## src/rtl/uart_tx_scheduler_if.sv

```systemverilog
// Requester-side byte-stream bundle for uart_tx_scheduler: per-requester
// valid/last/data toward the scheduler, one-hot ready back.
interface uart_tx_scheduler_if #(
  parameter int unsigned N_REQ = 4
);
  logic [N_REQ-1:0]   req_valid;
  logic [N_REQ-1:0]   req_last;
  logic [8*N_REQ-1:0] req_data;
  logic [N_REQ-1:0]   req_ready;

  modport master (output req_valid, output req_last, output req_data, input req_ready);
  modport slave  (input req_valid, input req_last, input req_data, output req_ready);
endinterface

```

## src/rtl/uart_tx_scheduler.sv

```systemverilog
// Round-robin sequencer sharing one uart TX FIFO among N_REQ byte streams.
// Define UART_SCHED_PRIO_EN to give requester 0 absolute priority at arbitration.
module uart_tx_scheduler #(
  parameter int unsigned N_REQ        = 4,
  parameter int unsigned MAX_BURST    = 16,
  parameter int unsigned IDLE_TIMEOUT = 8
) (
  input  logic                     clk,
  input  logic                     rst_n,
  uart_tx_scheduler_if.slave       req_if,
  input  logic                     uart_fifo_full,
  output logic [7:0]               pc_in_t,
  output logic                     wr_en,
  output logic                     start_tx,
  output logic [$clog2(N_REQ)-1:0] grant_id,
  output logic                     busy
);
  localparam int unsigned GW = $clog2(N_REQ);
  localparam int unsigned BW = $clog2(MAX_BURST + 1);
  localparam int unsigned TW = $clog2(IDLE_TIMEOUT + 1);
  localparam logic [BW-1:0] BCAP = BW'(MAX_BURST - 1);
  localparam logic [TW-1:0] TCAP = TW'(IDLE_TIMEOUT - 1);

  localparam logic [1:0] S_IDLE = 2'd0;
  localparam logic [1:0] S_XFER = 2'd1;
  localparam logic [1:0] S_KICK = 2'd2;

  logic [1:0]    state;
  logic [BW-1:0] bcnt;
  logic [TW-1:0] tcnt;
  logic          own_valid;
  logic          own_last;
  logic          found;
  logic [GW-1:0] pick;
  logic [GW-1:0] idx;

  assign busy = (state != S_IDLE);

  always_comb begin
    own_valid        = req_if.req_valid[grant_id];
    own_last         = req_if.req_last[grant_id];
    req_if.req_ready = '0;
    wr_en            = 1'b0;
    pc_in_t          = '0;
    if (state == S_XFER) begin
      req_if.req_ready[grant_id] = ~uart_fifo_full;
      wr_en                      = own_valid & ~uart_fifo_full;
      pc_in_t                    = req_if.req_data[{grant_id, 3'b000} +: 8];
    end
  end

  // Search starts one past the last owner so every requester gets a turn.
  always_comb begin
    found = 1'b0;
    pick  = grant_id;
    idx   = '0;
    for (int unsigned i = 1; i <= N_REQ; i++) begin
      idx = GW'((32'(grant_id) + i) % N_REQ);
      if (!found && req_if.req_valid[idx]) begin
        found = 1'b1;
        pick  = idx;
      end
    end
`ifdef UART_SCHED_PRIO_EN
    if (req_if.req_valid[0]) begin
      found = 1'b1;
      pick  = '0;
    end
`else
`endif
  end

  always_ff @(posedge clk or negedge rst_n) begin
    if (!rst_n) begin
      state    <= S_IDLE;
      grant_id <= GW'(N_REQ - 1);
      bcnt     <= '0;
      tcnt     <= '0;
      start_tx <= 1'b0;
    end else begin
      start_tx <= 1'b0;
      case (state)
        S_IDLE: begin
          if (found) begin
            grant_id <= pick;
            state    <= S_XFER;
          end
        end
        S_XFER: begin
          if (wr_en) begin
            bcnt <= bcnt + 1'b1;
            tcnt <= '0;
            if (own_last || bcnt == BCAP) begin
              state    <= S_KICK;
              start_tx <= 1'b1;
            end
          end else if (!own_valid) begin
            // A stall (valid high, FIFO full) leaves the timeout untouched.
            if (tcnt == TCAP) begin
              tcnt     <= '0;
              state    <= (bcnt != '0) ? S_KICK : S_IDLE;
              start_tx <= (bcnt != '0);
            end else begin
              tcnt <= tcnt + 1'b1;
            end
          end
        end
        S_KICK: begin
          bcnt  <= '0;
          tcnt  <= '0;
          state <= S_IDLE;
        end
        default: state <= S_IDLE;
      endcase
    end
  end
endmodule
```

## src/flat_wrapper.sv

```systemverilog
// flat-port wrapper written by rule: the top's interface ports become plain ports
module uart_tx_scheduler_flat 
#(
  parameter int unsigned N_REQ        = 4,
  parameter int unsigned MAX_BURST    = 16,
  parameter int unsigned IDLE_TIMEOUT = 8
)
  (clk, rst_n, uart_fifo_full, pc_in_t, wr_en, start_tx, grant_id, busy, req_if_req_valid, req_if_req_last, req_if_req_data, req_if_req_ready);
  uart_tx_scheduler_if #(.N_REQ(N_REQ)) req_if_i ();
  input  logic clk;
  input  logic rst_n;
  input  logic uart_fifo_full;
  output logic [7:0] pc_in_t;
  output logic wr_en;
  output logic start_tx;
  output logic [$clog2(N_REQ)-1:0] grant_id;
  output logic busy;
  input wire logic [$bits(req_if_i.req_valid)-1:0] req_if_req_valid;
  input wire logic [$bits(req_if_i.req_last)-1:0] req_if_req_last;
  input wire logic [$bits(req_if_i.req_data)-1:0] req_if_req_data;
  output wire logic [$bits(req_if_i.req_ready)-1:0] req_if_req_ready;
  assign req_if_i.req_valid = req_if_req_valid;
  assign req_if_i.req_last = req_if_req_last;
  assign req_if_i.req_data = req_if_req_data;
  assign req_if_req_ready = req_if_i.req_ready;
  uart_tx_scheduler #(.N_REQ(N_REQ), .MAX_BURST(MAX_BURST), .IDLE_TIMEOUT(IDLE_TIMEOUT)) u_core (.clk(clk), .rst_n(rst_n), .req_if(req_if_i), .uart_fifo_full(uart_fifo_full), .pc_in_t(pc_in_t), .wr_en(wr_en), .start_tx(start_tx), .grant_id(grant_id), .busy(busy));
endmodule
```

## config.mk

```make
export PLATFORM = ihp-sg13g2
export DESIGN_NAME = uart_tx_scheduler_flat
export DESIGN_NICKNAME = d
export VERILOG_FILES = /design/src/rtl/uart_tx_scheduler_if.sv /design/src/rtl/uart_tx_scheduler.sv /design/src/flat_wrapper.sv
export SDC_FILE = /design/constraint.sdc
export NUM_CORES = 1
export LEC_CHECK = 0
export ABC_AREA = 1
export BUFFER_PORTS_ARGS = -buffer_cell sg13g2_buf_2
export CORE_MARGIN = 20
export CORE_UTILIZATION = 50
export CTS_BUF_LIST = sg13g2_buf_4 sg13g2_buf_8
export DETAILED_ROUTE_END_ITERATION = 16
export PLACE_DENSITY = 0.88
export SKIP_LAST_GASP = 1
export SLEW_MARGIN = 25
export SYNTH_ARGS = -nofsm -noshare
export SYNTH_HDL_FRONTEND = slang
export SYNTH_SLANG_ARGS = --single-unit
```

## constraint.sdc

```tcl
create_clock -name clk -period 1.65 [get_ports clk]
set_clock_uncertainty 0.15 [all_clocks]
set_input_delay 0.0825 -clock clk [delete_from_list [all_inputs] [get_ports clk]]
set_output_delay 0.0825 -clock clk [all_outputs]
set_load 0.03 [all_outputs]
```

## ihp-sg13g2_excerpts/config.mk

```make
# Excerpt of ihp-sg13g2/config.mk
# The design's config.mk overrides what is set with ?=.
export DONT_USE_CELLS += \
sg13g2_lgcp_1 \
sg13g2_sighold \
sg13g2_slgcp_1 \
sg13g2_dfrbp_2
export IO_PLACER_V ?= Metal2
export IO_PLACER_H ?= Metal3
export CORE_MARGIN ?= 17.5
export PLACE_DENSITY ?= 0.65
export MIN_ROUTING_LAYER    ?= Metal2
export MAX_ROUTING_LAYER    ?= Metal5
```

## ihp-sg13g2_excerpts/tech.lef

```lef
# Excerpt of ihp-sg13g2/lef/sg13g2_tech.lef
LAYER Metal2
  TYPE ROUTING ;
  DIRECTION VERTICAL ;
  PITCH 0.48 ;
  WIDTH 0.20 ;
END Metal2
LAYER Metal3
  TYPE ROUTING ;
  DIRECTION HORIZONTAL ;
  PITCH 0.42 ;
  WIDTH 0.20 ;
END Metal3
LAYER Metal4
  TYPE ROUTING ;
  DIRECTION VERTICAL ;
  PITCH 0.48 ;
  WIDTH 0.20 ;
END Metal4
LAYER Metal5
  TYPE ROUTING ;
  DIRECTION HORIZONTAL ;
  PITCH 0.42 ;
  WIDTH 0.20 ;
END Metal5
# Excerpt of ihp-sg13g2/lef/sg13g2_stdcell.lef
SITE CoreSite
  CLASS CORE ;
  SIZE 0.48 BY 3.78 ;
END CoreSite
```

## ihp-sg13g2_excerpts/setRC.tcl

```tcl
# Excerpt of ihp-sg13g2/setRC.tcl
# Resistance in kohm and capacitance in pF, per um of wire. Final timing uses extracted values instead.
set_layer_rc -layer Metal2 -resistance 2.53519E-03 -capacitance 1.69121E-04
set_layer_rc -layer Metal3 -resistance 1.54329E-03 -capacitance 1.82832E-04
set_layer_rc -layer Metal4 -resistance 6.31424E-04 -capacitance 1.66454E-04
set_layer_rc -layer Metal5 -resistance 6.84051E-04 -capacitance 8.57431E-05
set_wire_rc -signal -resistance 2.07259E-03 -capacitance 1.73072E-04
set_wire_rc -clock -resistance 2.48603E-03 -capacitance 1.44812E-04
```

## ihp-sg13g2_excerpts/cells.lib

```liberty
/* An excerpt, not the whole library; the values are those that the flow read. Cells: for some kinds
   of gate, the type with the most total area after synthesis of the first run. It also covers part
   of the worst setup path after layout of the first run. Some of that path's arcs have their delay
   table, in full. Further tables are examples, with their first few index points only. Everything
   else is left out. */
/* ihp-sg13g2/lib/sg13g2_stdcell_typ_1p20V_25C.lib */
library (sg13g2_stdcell_typ_1p20V_25C) {
  delay_model : table_lookup;
  capacitive_load_unit (1,pf);
  leakage_power_unit : "1pW";
  time_unit : "1ns";
  voltage_unit : "1V";
  nom_temperature : 25;
  nom_voltage : 1.2;
  operating_conditions (sg13g2_stdcell_typ_1p20V_25C) {
    process : 1;
    temperature : 25;
    voltage : 1.2;
  }
  power_lut_template (POWER_7x7ds1) {
    variable_1 : input_transition_time;
    variable_2 : total_output_net_capacitance;
  }
  lu_table_template (TIMING_DELAY_7x7ds1) {
    variable_1 : input_net_transition;
    variable_2 : total_output_net_capacitance;
  }
  power_lut_template (passive_POWER_7x1ds1) {
    variable_1 : input_transition_time;
  }
  cell (sg13g2_a21oi_1) {
    area : 9.072;
    pin (Y) {
      direction : "output";
      function : "!((A1*A2)+B1)";
      timing () {
        related_pin : "A1";
        timing_sense : negative_unate;
        timing_type : combinational;
        cell_rise (TIMING_DELAY_7x7ds1) {
          index_1 ("0.0186, 0.0966, 0.174, 0.3294, 0.6408, 1.263, 2.5074");
          index_2 ("0.001, 0.0234, 0.039, 0.0648, 0.108, 0.18, 0.3");
          values ( \
            "0.0469102, 0.178703, 0.268736, 0.417645, 0.666346, 1.08112, 1.77306", \
            "0.0726478, 0.211162, 0.301619, 0.450773, 0.700058, 1.11469, 1.80719", \
            "0.0867366, 0.238452, 0.33006, 0.479457, 0.728737, 1.14493, 1.8359", \
            "0.104241, 0.286579, 0.384197, 0.536899, 0.787412, 1.20277, 1.8944", \
            "0.123357, 0.362764, 0.476565, 0.644055, 0.90416, 1.32262, 2.015", \
            "0.142695, 0.469674, 0.613915, 0.814119, 1.10644, 1.5496, 2.25152", \
            "0.167298, 0.610371, 0.806202, 1.06678, 1.42268, 1.93598, 2.69387" \
          );
        }
      }
    }
    pin (A1) {
      direction : "input";
      capacitance : 0.00301392;
    }
    pin (A2) {
      direction : "input";
      capacitance : 0.00304949;
    }
    pin (B1) {
      direction : "input";
      capacitance : 0.00287829;
    }
  }
  cell (sg13g2_a22oi_1) {
    area : 10.8486;
    cell_leakage_power : 138.865;
    pin (Y) {
      direction : "output";
      function : "!((A1*A2)+(B1*B2))";
    }
    pin (A1) {
      direction : "input";
      capacitance : 0.00310361;
    }
    pin (A2) {
      direction : "input";
      capacitance : 0.00309569;
    }
    pin (B1) {
      direction : "input";
      capacitance : 0.00303787;
    }
    pin (B2) {
      direction : "input";
      capacitance : 0.00301539;
    }
  }
  cell (sg13g2_buf_2) {
    area : 9.072;
    pin (X) {
      direction : "output";
      function : "A";
      timing () {
        related_pin : "A";
        timing_sense : positive_unate;
        timing_type : combinational;
        cell_rise (TIMING_DELAY_7x7ds1) {
          index_1 ("0.0186, 0.0966, 0.174, 0.3294, 0.6408, 1.263, 2.5074");
          index_2 ("0.001, 0.0468, 0.078, 0.1296, 0.216, 0.36, 0.6");
          values ( \
            "0.0560683, 0.126202, 0.169967, 0.241918, 0.362315, 0.562233, 0.895548", \
            "0.0935084, 0.164723, 0.20844, 0.280341, 0.400506, 0.601202, 0.934418", \
            "0.117733, 0.190429, 0.234213, 0.306203, 0.42641, 0.626761, 0.960431", \
            "0.152792, 0.229717, 0.272788, 0.344359, 0.46425, 0.664215, 0.997503", \
            "0.200937, 0.287749, 0.330368, 0.401223, 0.520785, 0.719891, 1.05289", \
            "0.26609, 0.368462, 0.411913, 0.48229, 0.601108, 0.800279, 1.13212", \
            "0.354724, 0.48041, 0.528316, 0.600564, 0.719995, 0.917843, 1.24889" \
          );
        }
      }
    }
    pin (A) {
      direction : "input";
      capacitance : 0.00261926;
    }
  }
  cell (sg13g2_dfrbpq_1) {
    area : 48.9888;
    cell_leakage_power : 510.516;
    pin (Q) {
      direction : "output";
      function : "IQ";
    }
    pin (CLK) {
      direction : "input";
      capacitance : 0.00276968;
      internal_power () {
        rise_power (passive_POWER_7x1ds1) {
          index_1 ("0.0186, 0.0966, 0.174");
          values ( \
            "0.0110468, 0.0106605, 0.0106869" \
          );
        }
      }
    }
    pin (D) {
      direction : "input";
      capacitance : 0.00141962;
    }
    pin (RESET_B) {
      direction : "input";
      capacitance : 0.00508666;
    }
    ff (IQ,IQN) {
      clear : "RESET_B'";
      clocked_on : "CLK";
      next_state : "D";
    }
  }
  cell (sg13g2_nand2_1) {
    area : 7.2576;
    cell_leakage_power : 81.2456;
    pin (Y) {
      direction : "output";
      function : "!(A*B)";
      timing () {
        related_pin : "A";
        timing_sense : negative_unate;
        timing_type : combinational;
        cell_fall (TIMING_DELAY_7x7ds1) {
          index_1 ("0.0186, 0.0966, 0.174, 0.3294, 0.6408, 1.263, 2.5074");
          index_2 ("0.001, 0.0234, 0.039, 0.0648, 0.108, 0.18, 0.3");
          values ( \
            "0.0301493, 0.124142, 0.187883, 0.29313, 0.469409, 0.762919, 1.25192", \
            "0.0529312, 0.165599, 0.230177, 0.335584, 0.511926, 0.805905, 1.2946", \
            "0.0657727, 0.201198, 0.27019, 0.377409, 0.55381, 0.84744, 1.33675", \
            "0.083334, 0.257155, 0.338092, 0.455491, 0.636576, 0.930417, 1.41947", \
            "0.108238, 0.339725, 0.442995, 0.58445, 0.789091, 1.09727, 1.58804", \
            "0.142924, 0.458353, 0.594399, 0.778627, 1.03151, 1.38982, 1.91688", \
            "0.191579, 0.617376, 0.80621, 1.05328, 1.38733, 1.84044, 2.47157" \
          );
        }
      }
      internal_power () {
        related_pin : "B";
        rise_power (POWER_7x7ds1) {
          index_1 ("0.0186, 0.0966");
          index_2 ("0.001, 0.0234, 0.039");
          values ( \
            "0.00191815, 0.00206323, 0.00203896", \
            "0.00176814, 0.00192937, 0.00193448" \
          );
        }
      }
    }
    pin (A) {
      direction : "input";
      capacitance : 0.00288593;
    }
    pin (B) {
      direction : "input";
      capacitance : 0.00297812;
    }
  }
  cell (sg13g2_nor2_1) {
    area : 7.2576;
    cell_leakage_power : 82.9235;
    pin (Y) {
      direction : "output";
      function : "!(A+B)";
    }
    pin (A) {
      direction : "input";
      capacitance : 0.00304068;
    }
    pin (B) {
      direction : "input";
      capacitance : 0.00291906;
    }
  }
}
```

# --- After elaboration in Yosys (flattened, before gate mapping) ---
# Cells that the tools add are included.
totals:
  regBits: 14
  output_inout_bits: 17
classes:
  n_eq_ne: 9
  bitwise_logic: 3
  add_sub_neg: 6
  n_reduce_logical: 17
  muxes: 43
  shift: 1
  magnitude_cmp: 6
ops:
  columns: ["cell", "count"]
  rows:
  - ["$shiftx 32x6->8", 1]
  - ["$mux 2", 10]
  - ["$mux 1", 17]
  - ["$mux 4", 4]
  - ["$lt 2x3->1 const B", 5]
  - ["$bmux 1 s2", 6]
  - ["$pmux 5 s2", 1]
  - ["$ne 3x3->1 const B", 3]
  - ["$mux 8", 1]
  - ["$pmux 4 s2", 1]
  - ["$add 5x1->5 const B", 1]
  - ["$eq 5x4->1 const B", 1]
  - ["$mux 5", 1]
  - ["$reduce_bool 5->1", 1]
  - ["$add 2x1->2 const B", 2]
  - ["$add 2x2->2 const B", 2]
  - ["$add 4x1->4 const B", 1]
  - ["$and 4x4->4", 1]
  - ["$eq 4x3->1 const B", 1]
  - ["$logic_and 1x1->1", 4]
  - ["$pmux 2 s2", 1]
  - ["$reduce_and 2->1", 2]
  - ["$reduce_and 4->1", 1]
  - ["$reduce_bool 2->1", 2]
  - ["13 further kinds", 15]

# --- Depth between registers and ports, before layout ---
# Gate-level depths: netlist of the first run.
depth:
  ltp_word: 15
  ltp_mapped: 12
  mapped_depth_nobuf: 11

# --- Worst setup path before layout of the first run ---
# OpenSTA, ideal clock, no wires.
synth_timing:
  kind: "register to register"
  start: "register u_core.grant_id[0]"
  end: "register u_core.state[0]"
  period_less_slack_ns: 1.306
  path_buffers: 1
  t_required_ns: 1.383
  path_stages_with_launch: 10
  arrival_ns: 1.039
  path_slack_ns: 0.344
  path_cell_list: "dfrbpq_1 buf_16 nand2_2 nand3_1 nand2_2 nor2_2 nor2b_2 nor2_1 a21oi_1 inv_1"
synth_via:
  elab_cells_between_ends: 36
  classes_between: "add/sub (4); eq/ne (4); mux (19); bitwise (1); reduce/logical (8)"
synth_lines:
  columns: ["element", "line", "source"]
  rows:
  - ["start, declared", "uart_tx_scheduler.sv:15", "output logic [$clog2(N_REQ)-1:0] grant_id,"]
  - ["start signal, assigned", "uart_tx_scheduler.sv:76", "grant_id <= GW'(N_REQ - 1);"]
  - ["start signal, assigned", "uart_tx_scheduler.sv:85", "grant_id <= pick;"]
  - ["$bmux 1 s2 (*)", "uart_tx_scheduler.sv:40", "own_valid = req_if.req_valid[grant_id];"]
  - ["$mux 1 (implied by the code) (*)", "uart_tx_scheduler.sv:40", null]
  - ["$and 1x1->1 (*)", "uart_tx_scheduler.sv:47", "wr_en = own_valid & ~uart_fifo_full;"]
  - ["$mux 1 (*)", "uart_tx_scheduler.sv:45", "if (state == S_XFER) begin"]
  - ["via wr_en", "flat_wrapper.sv:14", "output logic wr_en;"]
  - ["$ne 3x3->1 (no line) / $mux 2 (equally long branches)", null, null]
  - ["$reduce_and 4->1 (no line) / $pmux 2 s2 (equally long branches)", null, null]
  - ["end signal, assigned", "uart_tx_scheduler.sv:101", "state <= (bcnt != '0) ? S_KICK : S_IDLE;"]
  - ["end, declared", "uart_tx_scheduler.sv:28", "logic [1:0] state;"]
# Mark *: on every way through the listed nets, which the timed path passes. The rest lies on a longest branch. The select of a mux whose other input is x is not followed.
# A chain may end at the register's enable or synchronous reset.

# --- Final worst setup path of the first run ---
layout_timing:
  start: "register u_core.grant_id[0]"
  end: "output pc_in_t[5]"
layout_via:
  elab_chain_cells: 2
layout_lines:
  columns: ["element", "line", "source"]
  rows:
  - ["$shiftx 32x6->8", "uart_tx_scheduler.sv:48", "pc_in_t = req_if.req_data[{grant_id, 3'b000} +: 8];"]
  - ["$mux 8", "uart_tx_scheduler.sv:45", null]
  - ["end, declared", "flat_wrapper.sv:13", "output logic [7:0] pc_in_t;"]
# Every way passes these cells.

# --- Cells and area after synthesis of the first run, for the excerpt's cell types ---
synth_cell_usage:
  columns: ["cell_type", "count", "area_um2"]
  rows:
  - ["dfrbpq_1", 14, 685.8]
  - ["nand2_1", 54, 391.9]
  - ["a22oi_1", 16, 173.6]
  - ["a21oi_1", 16, 145.2]
  - ["nor2_1", 19, 137.9]
  - ["other types (19)", 59, 560.6]
  - ["total", 178, 2095.0]

# --- Cell delays on the worst setup path of the routed design of the first run ---
# Loads are pin plus wire capacitance. Wire resistance can move a delay away from a plain table lookup.
layout_path_start:
  kind: "register to output"
  launch_clock_arrival_ns: 0.1737
layout_arcs:
  columns: ["cell_type", "arc", "edge_in_out", "input_wire_delay_ns", "input_transition_ns", "fanout", "load_pF", "arc_delay_ns"]
  rows:
  - ["dfrbpq_1", "CLK->Q", "rise->rise", 0.0000, 0.0481, 8, 0.0444, 0.2942]
  - ["buf_2", "A->X", "rise->rise", 0.0004, 0.1848, 5, 0.0300, 0.1663]
  - ["nand2_1", "A->Y", "rise->fall", 0.0003, 0.0741, 2, 0.0074, 0.0770]
  - ["inv_1", "A->Y", "fall->rise", 0.0000, 0.0700, 6, 0.0276, 0.1246]
  - ["buf_1", "A->X", "rise->rise", 0.0006, 0.1209, 4, 0.0190, 0.1428]
  - ["a22oi_1", "A1->Y", "rise->fall", 0.0002, 0.0859, 1, 0.0063, 0.0964]
  - ["a21oi_1", "A1->Y", "fall->rise", 0.0001, 0.0859, 1, 0.0037, 0.0856]
  - ["buf_2", "A->X", "rise->rise", 0.0000, 0.0685, 1, 0.0340, 0.1308]
layout_capture:
  arrival_ns: 1.2935
  t_required_ns: 1.4175
  path_slack_ns: 0.1240

==> metrics.md, run 1 <==
| Metric | Value |
|---|---|
| Placed Cells | `242` |
| Status | `complete, no violations` |
| Minimum clock period | `roughly 1.5 ns` |
| Fin crit share | `0.925` |
| Drt drc | `0` |
| Post-DP HPWL | `around 4600 µm` |
| Final GP Congestion | `0.636` |
| Seq pwr share | `0.339` |
| First DRT Iteration DRCs | `between 70 and 80` |
| Leak | `roughly 86 nW` |
| Die width | `approximately 100 µm` |
| First-pass GRT wire length | `8410 µm` |
| Number of global-route vias before repair | `about 1400` |
| Setup crit start kind | `register` |
| Final instance area | `roughly 0.0027 mm²` |
| Yosys cell types | `24` |
| Critical path, cell by cell | `buf_2, nand2_1, inv_1, buf_1, a22oi_1, a21oi_1, buf_2` |
| WL final | `5260 µm` |
| CTS tree | `done` |
| Final setup violation count | `0` |
| Switching Power | `about 1.0 mW` |
| Peak supply drop | `approximately 7700 µV` |
| Largest net degree at the start of global routing | `9` |
| Fin worst setup slack | `around 0.12 ns` |
| CP most frequent cell | `buf_2` |
| Final Core Density | `0.688` |
| I/O pins | `60` |
| DRT antenna net count | `0` |
| Initial Utilization | `0.539` |
| Clock Latency Late Sink | `0.17 ns` |
| P&R area growth vs syn | `27.6%` |
| Net Count, Synth | `~220` |
| Leading cell type in the layout, fill and taps excluded | `buf_2` |
| Via/cell ratio | `around 5.4` |
| Clock Tree Buf Depth | `2` |
| GRT Residual Overflow | `0` |
| Synth Warn # | `1` |
| CP peak stage delay | `between 0.2 and 0.3 ns` |
| Most frequent cells in the layout | `buf_2, nand2_1, nor2_1` |
| Total power | `between 2 and 2.5 mW` |
| Int Pwr | `about 1.2 mW` |
| DRT Pass-1 Iters | `4` |
| Unrepaired setup endpoints after global routing | `no` |
| Layout net count | `~290` |
| Worst path required time | `1.42 ns` |
| Htree depth | `1` |
| Combinational power share | `0.601` |
| Clock Root Buffer | `buf_4` |
| Fin Setup TNS | `0 ns` |
| P per Cell Area | `just over 800 mW/mm²` |
| # fillers | `approximately 240` |
| Final Hold Vio Count | `0` |
| Placed cell areas | `about 0.0026 mm²` |
| R2R Setup Slk | `0.27 ns` |
| Antenna cells | `0` |
| Clk sinks | `14` |
| Max-cap violations | `0` |
| Sw Ratio | `0.458` |
| CORE AREA | `between 0.003 and 0.004 mm²` |
| Cell row count | `16` |
| Die ar. | `between 0.01 and 0.015 mm²` |
| Worst-Margin Slew | `0.246 ns` |
| Mapped Area | `between 0.002 and 0.0025 mm²` |
| PortBufs | `59` |
| Register area share after synthesis | `0.327` |
| Share of layout cells above drive strength 1 | `0.317` |
| Yosys reg bits | `14` |
| Clock power frac | `0.060` |
| DR vias | `1339` |
| Number of CTS-inserted buffers | `3` |
| Max Freq | `655 MHz` |
| Cell count after synthesis | `approximately 180` |
| Critical path fanouts, max | `8` |
| Setup crit end kind | `output pin` |
| Pins Over Slew Limit | `0` |
| Drt wl/cell | `approximately 21 µm` |
| CP arrival | `roughly 1.3 ns` |
| Max-fanout violation count | `0` |
| Mean post-synth cell area | `~12 µm²` |
| Relative slew slack | `0.902` |
| Final hold slack | `0.134 ns` |
| Gr usage total | `0.0696` |
| Hold Path Class | `register to register` |
| Slowest cell on crit path | `dfrbpq_1` |
| Clk slew on worst S/H paths | `about 0.050 ns` |
| Die height | `about 100 µm` |
| # Taps | `0` |
| Crit Path Class | `register to output pin` |
| Fin cells | `246` |
| Initial antenna violation count | `0` |
| Setup slack at placement | `roughly 0.26 ns` |
[repair_timing]
item | 4_1_cts | 5_1_grt
setup buffers | 0 | 0
hold endpoints to repair | 7 | 0
hold buffers | 1 | 0
gates resized for setup | 0 | 1
endpoints found under the setup margin | 0 | 4
[final timing paths]
| path | cells after the start | startpoint | end |
|---|---|---|---|
| setup / recovery | 7 | u_core.grant_id[0] | pc_in_t[5] |
| hold / removal | 2 | u_core.tcnt[3] | u_core.tcnt[3] |
| setup reg to reg | 10 | u_core.grant_id[0] | u_core.state[0] |
| hold reg to reg | 2 | u_core.tcnt[3] | u_core.tcnt[3] |
| max in group asynchronous | 3 | rst_n | u_core.bcnt[4] |
| min in group asynchronous | 2 | rst_n | u_core.tcnt[2] |
[Yosys cell counts]
master    number  area (µm²)
nand2_1       54         392
nand3_1        6        54.4
nor3_1         4        36.3
nor4_1         1        10.9
nor2b_1        2        18.1
nand3b_1       1        12.7
buf_16         1        45.4
dfrbpq_1      14         686
a22oi_1       16         174
buf_8          1        23.6
nand2b_1       3        27.2
inv_2          2        14.5
inv_4          1        10.9
o21ai_1        4        36.3
nand4_1        1        10.9
nor2_1        19         138
a21oi_1       16         145
inv_1         18        98.0
nor2b_2        2        25.4
xnor2_1        1        14.5
nor2_2         4        43.5
nor3_2         1        16.3
nand2_2        5        54.4
buf_1          1        7.26
[power groups by stage]
stage / logic [mW] / registers (mW) / clock network, mW
2_1_floorplan: 1.01 / 0.737 / 0
3_3_place_gp: 1.30 / 0.761 / 0
3_5_place_dp: 1.32 / 0.763 / 0
4_1_cts: 1.33 / 0.756 / 0.137
5_1_grt: 1.48 / 0.771 / 0.146
6_report: 1.34 / 0.754 / 0.133
[area by class of cell]
type | count | area (µm²) | share of cell area
multi-input combinational | 140 | 1210 | 0.453
sequential | 14 | 686 | 0.256
timing repair buffer | 68 | 611 | 0.229
inverter | 21 | 123 | 0.0461
clock buffer | 3 | 43.5 | 0.0163
[state kept, by name, summed over array words and instances (netlist names)]
name and count:
u_core.bcnt 5, u_core.tcnt 4, u_core.grant_id 2, u_core.state 2, u_core.start_tx 1
[kinds of logic (layout without fill, tap and decap cells)]
logic type / Yosys count / after routing / synth area share
compound gates: 36 / 36 / 0.169
xor+xnor: 1 / 1 / 0.00693
buf+inv: 24 / 92 / 0.0953
flops: 14 / 14 / 0.327
simple gates: 103 / 103 / 0.401
[worst max-delay path, delay by kind of cell (launching register included)]
kind / cells / cell delay, ns
and+or+nand+nor: 1 / 0.08
AOI/OAI and AO/OA: 2 / 0.19
DFF: 1 / 0.29
buffers and inverters: 4 / 0.56
[metal layers]
| metal | part of all wire | wire length [µm] | track usage | vias up |
|---|---|---|---|---|
| Metal4 | 0.014 | 74 | 0 | 0 |
| Metal5 | 0 | 0 | 0 | - |
| Metal3 | 0.53 | 2780 | 0.128 | 21 |
| Metal2 | 0.46 | 2410 | 0.153 | 586 |
| Metal1 | - | - | - | 732 |
Power figures use the tool's default switching activity.
==> inputs of run 2 (changes only) <==
- clock period: 1.65 -> 1.7 ns (I/O delays scaled with it)
==> run 2 against run 1 <==
  * Via count up 1.1%
  * Routed wire length down 4.9%
  * Setup slack better by 0.074 ns
  * Die area unchanged
  * Non-clock buffer count down 1
  * Critical path type unchanged
  * Largest power group unchanged
==> metrics.md, run 2 (same netlist as run 1, synthesis figures left out) <==
| Metric | Value |
|---|---|
| Status | `complete, no violations` |
| Int Pwr | `1.16 mW (-3.4%)` |
| Metal2 Wirelength | `2150 µm (-11%)` |
| Crit Path Class | `register to output pin` |
| Clock power frac | `0.059 (about the same)` |
| Relative slew slack | `0.901 (about the same)` |
| Leading cell type in the layout, fill and taps excluded | `buf_2` |
| Share of layout cells above drive strength 1 | `0.318 (+0.00129)` |
| First DRT Iteration DRCs | `39 (-47%)` |
| Final Hold Vio Count | `0 (unchanged)` |
| Metal4 WL post-DR | `158 µm (+110%)` |
| First-pass GRT wire length | `7860 µm (-6.5%)` |
| Hold Path Class | `register to register` |
| Final GP Congestion | `0.639 (+0.61%)` |
| Fin worst setup slack | `0.198 ns (+0.0738 ns)` |
| Minimum clock period | `1.50 ns` |
| Setup crit start kind | `register` |
| Gr usage total | `0.0653 (-0.00424)` |
| Most frequent cells in the layout | `buf_2, nand2_1, nor2_1` |
| Final setup violation count | `0 (unchanged)` |
| Number of CTS-inserted buffers | `3 (unchanged)` |
| Setup slack at placement | `0.239 ns (-0.0194 ns)` |
| Antenna cells | `0 (unchanged)` |
| Layout net count | `290 (-0.34%)` |
| P&R area growth vs syn | `27.3%` |
| WL final | `5000 µm (-4.9%)` |
| # Taps | `0 (unchanged)` |
| DRT antenna net count | `0 (unchanged)` |
| Clk slew on worst S/H paths | `0.05 ns (about the same)` |
| Hold Path Stages | `2 (unchanged)` |
| Die width | `105 µm (unchanged)` |
| Worst reg2reg startpoint | `u_core.grant_id[0]` |
| CTS tree | `done` |
| Pins Over Slew Limit | `0 (unchanged)` |
| Htree depth | `1 (unchanged)` |
| Unrepaired setup endpoints after global routing | `no` |
| Clock Latency Late Sink | `0.17 ns (about the same)` |
| Fin Setup TNS | `0 ns (unchanged)` |
| Peak supply drop | `12100 µV (+58%)` |
| Leak | `88.2 nW (+2.6%)` |
| Top Registers | `u_core.bcnt x5, u_core.tcnt x4` |
| Total power | `2.13 mW (-4.1%)` |
| Largest net degree at the start of global routing | `9 (unchanged)` |
| Max reg flops | `5 (unchanged)` |
| Clk sinks | `14 (unchanged)` |
| Initial Utilization | `0.539 (unchanged)` |
| DRT Pass-1 Iters | `4 (unchanged)` |
| Clock Root Buffer | `buf_4` |
| Max Freq | `about 670 MHz` |
| PortBufs | `59 (unchanged)` |
| Die ar. | `0.0110 mm² (unchanged)` |
| CORE AREA | `0.00389 mm² (unchanged)` |
| Critical path fanouts, max | `7 (-1)` |
| Sw Ratio | `0.454 (-0.00388)` |
| Worst Setup SP | `u_core.grant_id[0]` |
| Drt wl/cell | `20.4 µm (-4.5%)` |
| Worst path required time | `1.46 ns (+0.04 ns)` |
| Top reg by flops | `u_core.bcnt` |
| Cells on worst reg2reg path | `9 (-1)` |
| Post-DP HPWL | `4280 µm (-6.1%)` |
| Final hold slack | `0.134 ns (-0.000150 ns)` |
| CP arrival | `1.27 ns (-0.02 ns)` |
| I/O pins | `60 (unchanged)` |
| Die height | `105 µm (unchanged)` |
| Placed cell areas | `0.00261 mm² (-0.28%)` |
| DR WL Metal3 | `2700 µm (-2.8%)` |
| Final instance area | `0.00267 mm² (-0.27%)` |
| Via/cell ratio | `5.53 (+1.5%)` |
| Min-delay src | `u_core.tcnt[1]` |
| Number of global-route vias before repair | `1323 (-4.2%)` |
| Clock Tree Buf Depth | `2 (unchanged)` |
| Seq pwr share | `0.344 (+0.005)` |
| Initial antenna violation count | `0 (unchanged)` |
| Max-fanout violation count | `0 (unchanged)` |
| P per Cell Area | `800 mW/mm² (-3.8%)` |
| GRT Residual Overflow | `0 (unchanged)` |
| Cell row count | `16 (unchanged)` |
| Drt drc | `0 (unchanged)` |
| Max-cap violations | `0 (unchanged)` |
| Combinational power share | `0.597 (-0.004)` |
| Setup crit end kind | `output pin` |
| Worst-Margin Slew | `0.247 ns (+0.00178 ns)` |
| Fin crit share | `0.884` |
| DR vias | `1354 (+1.1%)` |
| Switching Power | `0.968 mW (-4.9%)` |
==> run 2: changes by cell type in the layout (fill, tap and decap cells not counted), sizes merged <==
cell  previous run  this run
buf             70        69
==> run 2: layout make-up <==
type	count	area, µm²
clock buffers	3	43.5
fillers	222	1220
inverters	21	125
multi-input cells	140	1210
flip-flops and latches	14	686
repair buffers	67	602
==> run 2: path summary, 6_finish.rpt <==
check	slack, ns	endpoint
max	0.20	pc_in_t[3]
min	0.13	u_core.tcnt[1]
max reg2reg	0.24	u_core.state[0]
min reg2reg	0.13	u_core.tcnt[1]
max in group asynchronous	0.77	u_core.tcnt[3]
min in group asynchronous	0.35	u_core.bcnt[1]
==> run 2: worst max-delay path: stages (launching register included) <==
cell and delay [ns]:
dfrbpq_1 0.27, inv_4 0.06, buf_1 0.11, nand2_1 0.12, inv_2 0.10, buf_1 0.12, a22oi_1 0.07, a21oi_1 0.09
buf_2 0.14
==> run 2: per-stage QoR <==
stage                     utilization  cells
after global routing            0.686    245
final                           0.686    245
after detailed placement        0.670    241
after floorplan                     -    178
after global placement          0.670    241
after CTS                       0.685    245
==> run 2: power by group through the flow <==
stage / sequential [mW] / combinational (mW) / clock (mW)
2_1_floorplan: 0.715 / 0.981 / 0
3_3_place_gp: 0.738 / 1.25 / 0
3_5_place_dp: 0.741 / 1.27 / 0
4_1_cts: 0.736 / 1.27 / 0.129
5_1_grt: 0.746 / 1.41 / 0.137
6_report: 0.735 / 1.27 / 0.125
==> run 2: routing by layer <==
metal   vias up  track usage  share of wire
Metal2      593        0.140           0.43
Metal4        0            0          0.032
Metal5        -            0              0
Metal3       33        0.123           0.54
Metal1      728            -              -
==> run 2: repair_timing <==
action,CTS,global route
hold buffers,1,0
setup buffers,0,0
resized for setup,0,1
endpoints found under the setup margin,0,2
hold endpoints to repair,6,0
==> inputs of run 3 (changes only) <==
- CTS_BUF_LIST: sg13g2_buf_4 sg13g2_buf_8 -> sg13g2_buf_8
- PLACE_DENSITY: 0.88 -> 0.92
==> run 3 against run 2 <==
  * Combinational power about the same
  * Via count shrank 1.6%
  * Final cell count decreased by 0.41%
  * Critical path depth is 1 lower
  * Sequential power hardly changed
==> metrics.md, run 3 (same netlist as run 1, synthesis figures left out) <==
| Metric | Value |
|---|---|
| Status | `complete, no violations` |
| Cells on worst reg2reg path | `10 (+1)` |
| # Taps | `0 (unchanged)` |
| Pins Over Slew Limit | `0 (unchanged)` |
| Post-DP HPWL | `4360 µm (+1.8%)` |
| CP arrival | `1.25 ns (-0.02 ns)` |
| Worst path required time | `1.46 ns (about the same)` |
| Sequential cell area | `686 µm² (unchanged)` |
| Layout net count | `289 (-0.34%)` |
| Critical path, cell by cell | `buf_1, nand2_1, inv_1, buf_1, a22oi_1, a21oi_1, buf_2` |
| Minimum clock period | `1.48 ns (-0.0187 ns)` |
| First-pass GRT wire length | `8270 µm (+5.2%)` |
| Leading cell type in the layout, fill and taps excluded | `buf_2` |
| P per Cell Area | `830 mW/mm² (+3.8%)` |
| Fin Setup TNS | `0 ns (unchanged)` |
| DRT antenna net count | `0 (unchanged)` |
| Top Registers | `u_core.bcnt x5, u_core.tcnt x4` |
| DRT Pass-1 Iters | `4 (unchanged)` |
| Crit Path Class | `register to output pin` |
| Largest net degree at the start of global routing | `9 (unchanged)` |
| Leak | `89.2 nW (+1.1%)` |
| WL final | `5150 µm (+3.0%)` |
| Final instance area | `0.00268 mm² (+0.34%)` |
| Metal4 WL post-DR | `101 µm (-36%)` |
| Initial Utilization | `0.539 (unchanged)` |
| Top reg by flops | `u_core.bcnt` |
| Max reg flops | `5 (unchanged)` |
| Fin crit share | `0.873 (-0.0110)` |
| Drt wl/cell | `21.1 µm (+3.4%)` |
| Antenna cells | `0 (unchanged)` |
| First DRT Iteration DRCs | `49 (+26%)` |
| CP most frequent cell | `buf_1` |
| Die ar. | `0.0110 mm² (unchanged)` |
| Most frequent cells in the layout | `buf_2, nand2_1, nor2_1` |
| Metal2 Wirelength | `2300 µm (+7.0%)` |
| Die height | `105 µm (unchanged)` |
| Worst-Margin Slew | `0.257 ns (+0.0101 ns)` |
| GRT Residual Overflow | `0 (unchanged)` |
| DR vias | `1333 (-1.6%)` |
| Setup crit end kind | `output pin` |
| I/O pins | `60 (unchanged)` |
| Final Hold Vio Count | `0 (unchanged)` |
| Number of CTS-inserted buffers | `3 (unchanged)` |
| CP peak stage delay | `0.28 ns (about the same)` |
| Post-CTS Setup Bufs | `0 (unchanged)` |
| Gr usage total | `0.0680 (+0.00270)` |
| Cell row count | `16 (unchanged)` |
| Slowest cell on crit path | `dfrbpq_1` |
| Final GP Congestion | `0.616 (-3.6%)` |
| CORE AREA | `0.00389 mm² (unchanged)` |
| Max-cap violations | `0 (unchanged)` |
| Clock Root Buffer | `buf_8` |
| Htree depth | `1 (unchanged)` |
| Die width | `105 µm (unchanged)` |
| PortBufs | `59 (unchanged)` |
| CTS tree | `done` |
| DR WL Metal3 | `2750 µm (+2.0%)` |
| Max Freq | `674 MHz (+1.3%)` |
| P&R area growth vs syn | `27.7%` |
| Setup crit start kind | `register` |
| Clock Latency Late Sink | `0.13 ns (-0.04 ns)` |
| Share of layout cells above drive strength 1 | `0.316 (-0.00279)` |
| Drt drc | `0 (unchanged)` |
| Initial antenna violation count | `0 (unchanged)` |
| Hold Path Class | `primary input to asynchronous set/reset pin` |
| Final setup violation count | `0 (unchanged)` |
| Peak supply drop | `6910 µV (-43%)` |
| Area occupied by multi-input gates | `0.00121 mm² (unchanged)` |
| Number of global-route vias before repair | `1355 (+2.4%)` |
| Critical path fanouts, max | `8 (+1)` |
| Clock Tree Buf Depth | `2 (unchanged)` |
| Max-fanout violation count | `0 (unchanged)` |
| Via/cell ratio | `5.46 (-1.1%)` |
| Relative slew slack | `0.897 (-0.00401)` |
| Clk sinks | `14 (unchanged)` |
| # fillers | `218 (-1.8%)` |
| Placed cell areas | `0.00261 mm² (unchanged)` |
| Post-cts sizing count | `0 (unchanged)` |
| Clk slew on worst S/H paths | `0.03 ns (-0.02 ns)` |
| Unrepaired setup endpoints after global routing | `no` |
| Cts hold-fix bufs | `0 (-1)` |
-- run 3: changes by cell type in the layout (fill, tap and decap cells not counted) --
cell           before  now
buf_4               3    0
buf_8               0    3
dlygate4sd3_1       1    0
inv_1              17   18
inv_2               3    2
-- run 3: path summary, 6_finish.rpt --
| check | to | from | slack [ns] |
|---|---|---|---|
| setup / recovery | pc_in_t[2] | u_core.grant_id[0] | 0.22 |
| hold / removal | u_core.bcnt[1] | rst_n | 0.04 |
| setup reg to reg | u_core.grant_id[1] | u_core.grant_id[0] | 0.31 |
| hold reg to reg | u_core.tcnt[3] | u_core.tcnt[3] | 0.13 |
| max in group asynchronous | u_core.start_tx | rst_n | 1.06 |
| min in group clk | u_core.tcnt[3] | u_core.tcnt[3] | 0.13 |
-- run 3: area by class of cell --
type | instances | share of cell area
Multi-Input combinational cell | 140 | 0.452
Inverter | 21 | 0.0461
Timing Repair Buffer | 66 | 0.219
Sequential cell | 14 | 0.256
Clock buffer | 3 | 0.0264
-- run 3: critical path: cells and delay by family, from the launching register on --
kind / cells / cell delay, ns
simple gates: 1 / 0.09
compound gates: 2 / 0.17
flops: 1 / 0.28
buf+inv: 4 / 0.57
-- run 3: metal layers --
| metal | up-vias | GRT usage | share of wire |
|---|---|---|---|
| Metal5 | - | 0 | 0 |
| Metal4 | 0 | 0 | 0.020 |
| Metal3 | 23 | 0.122 | 0.53 |
| Metal2 | 586 | 0.154 | 0.45 |
| Metal1 | 724 | - | - |
-- run 3: per-stage QoR --
stage	setup slack [ns]	utilization	hold slack, ns	cells	total power [mW]
6_report	0.217	0.688	0.0420	244	2.22
5_1_grt	0.0890	0.688	0.0520	244	2.39
4_1_cts	0.221	0.688	0.0454	244	2.22
3_5_place_dp	0.329	0.670	0.128	241	2.01
3_3_place_gp	0.376	0.670	0.121	241	1.98
2_1_floorplan	0.394	-	0.0320	178	1.70
-- run 3: where the power goes --
part           switching, mW  internal (mW)
Clock                 0.0725          0.130
Combinational          0.834          0.451
Sequential            0.0863          0.649
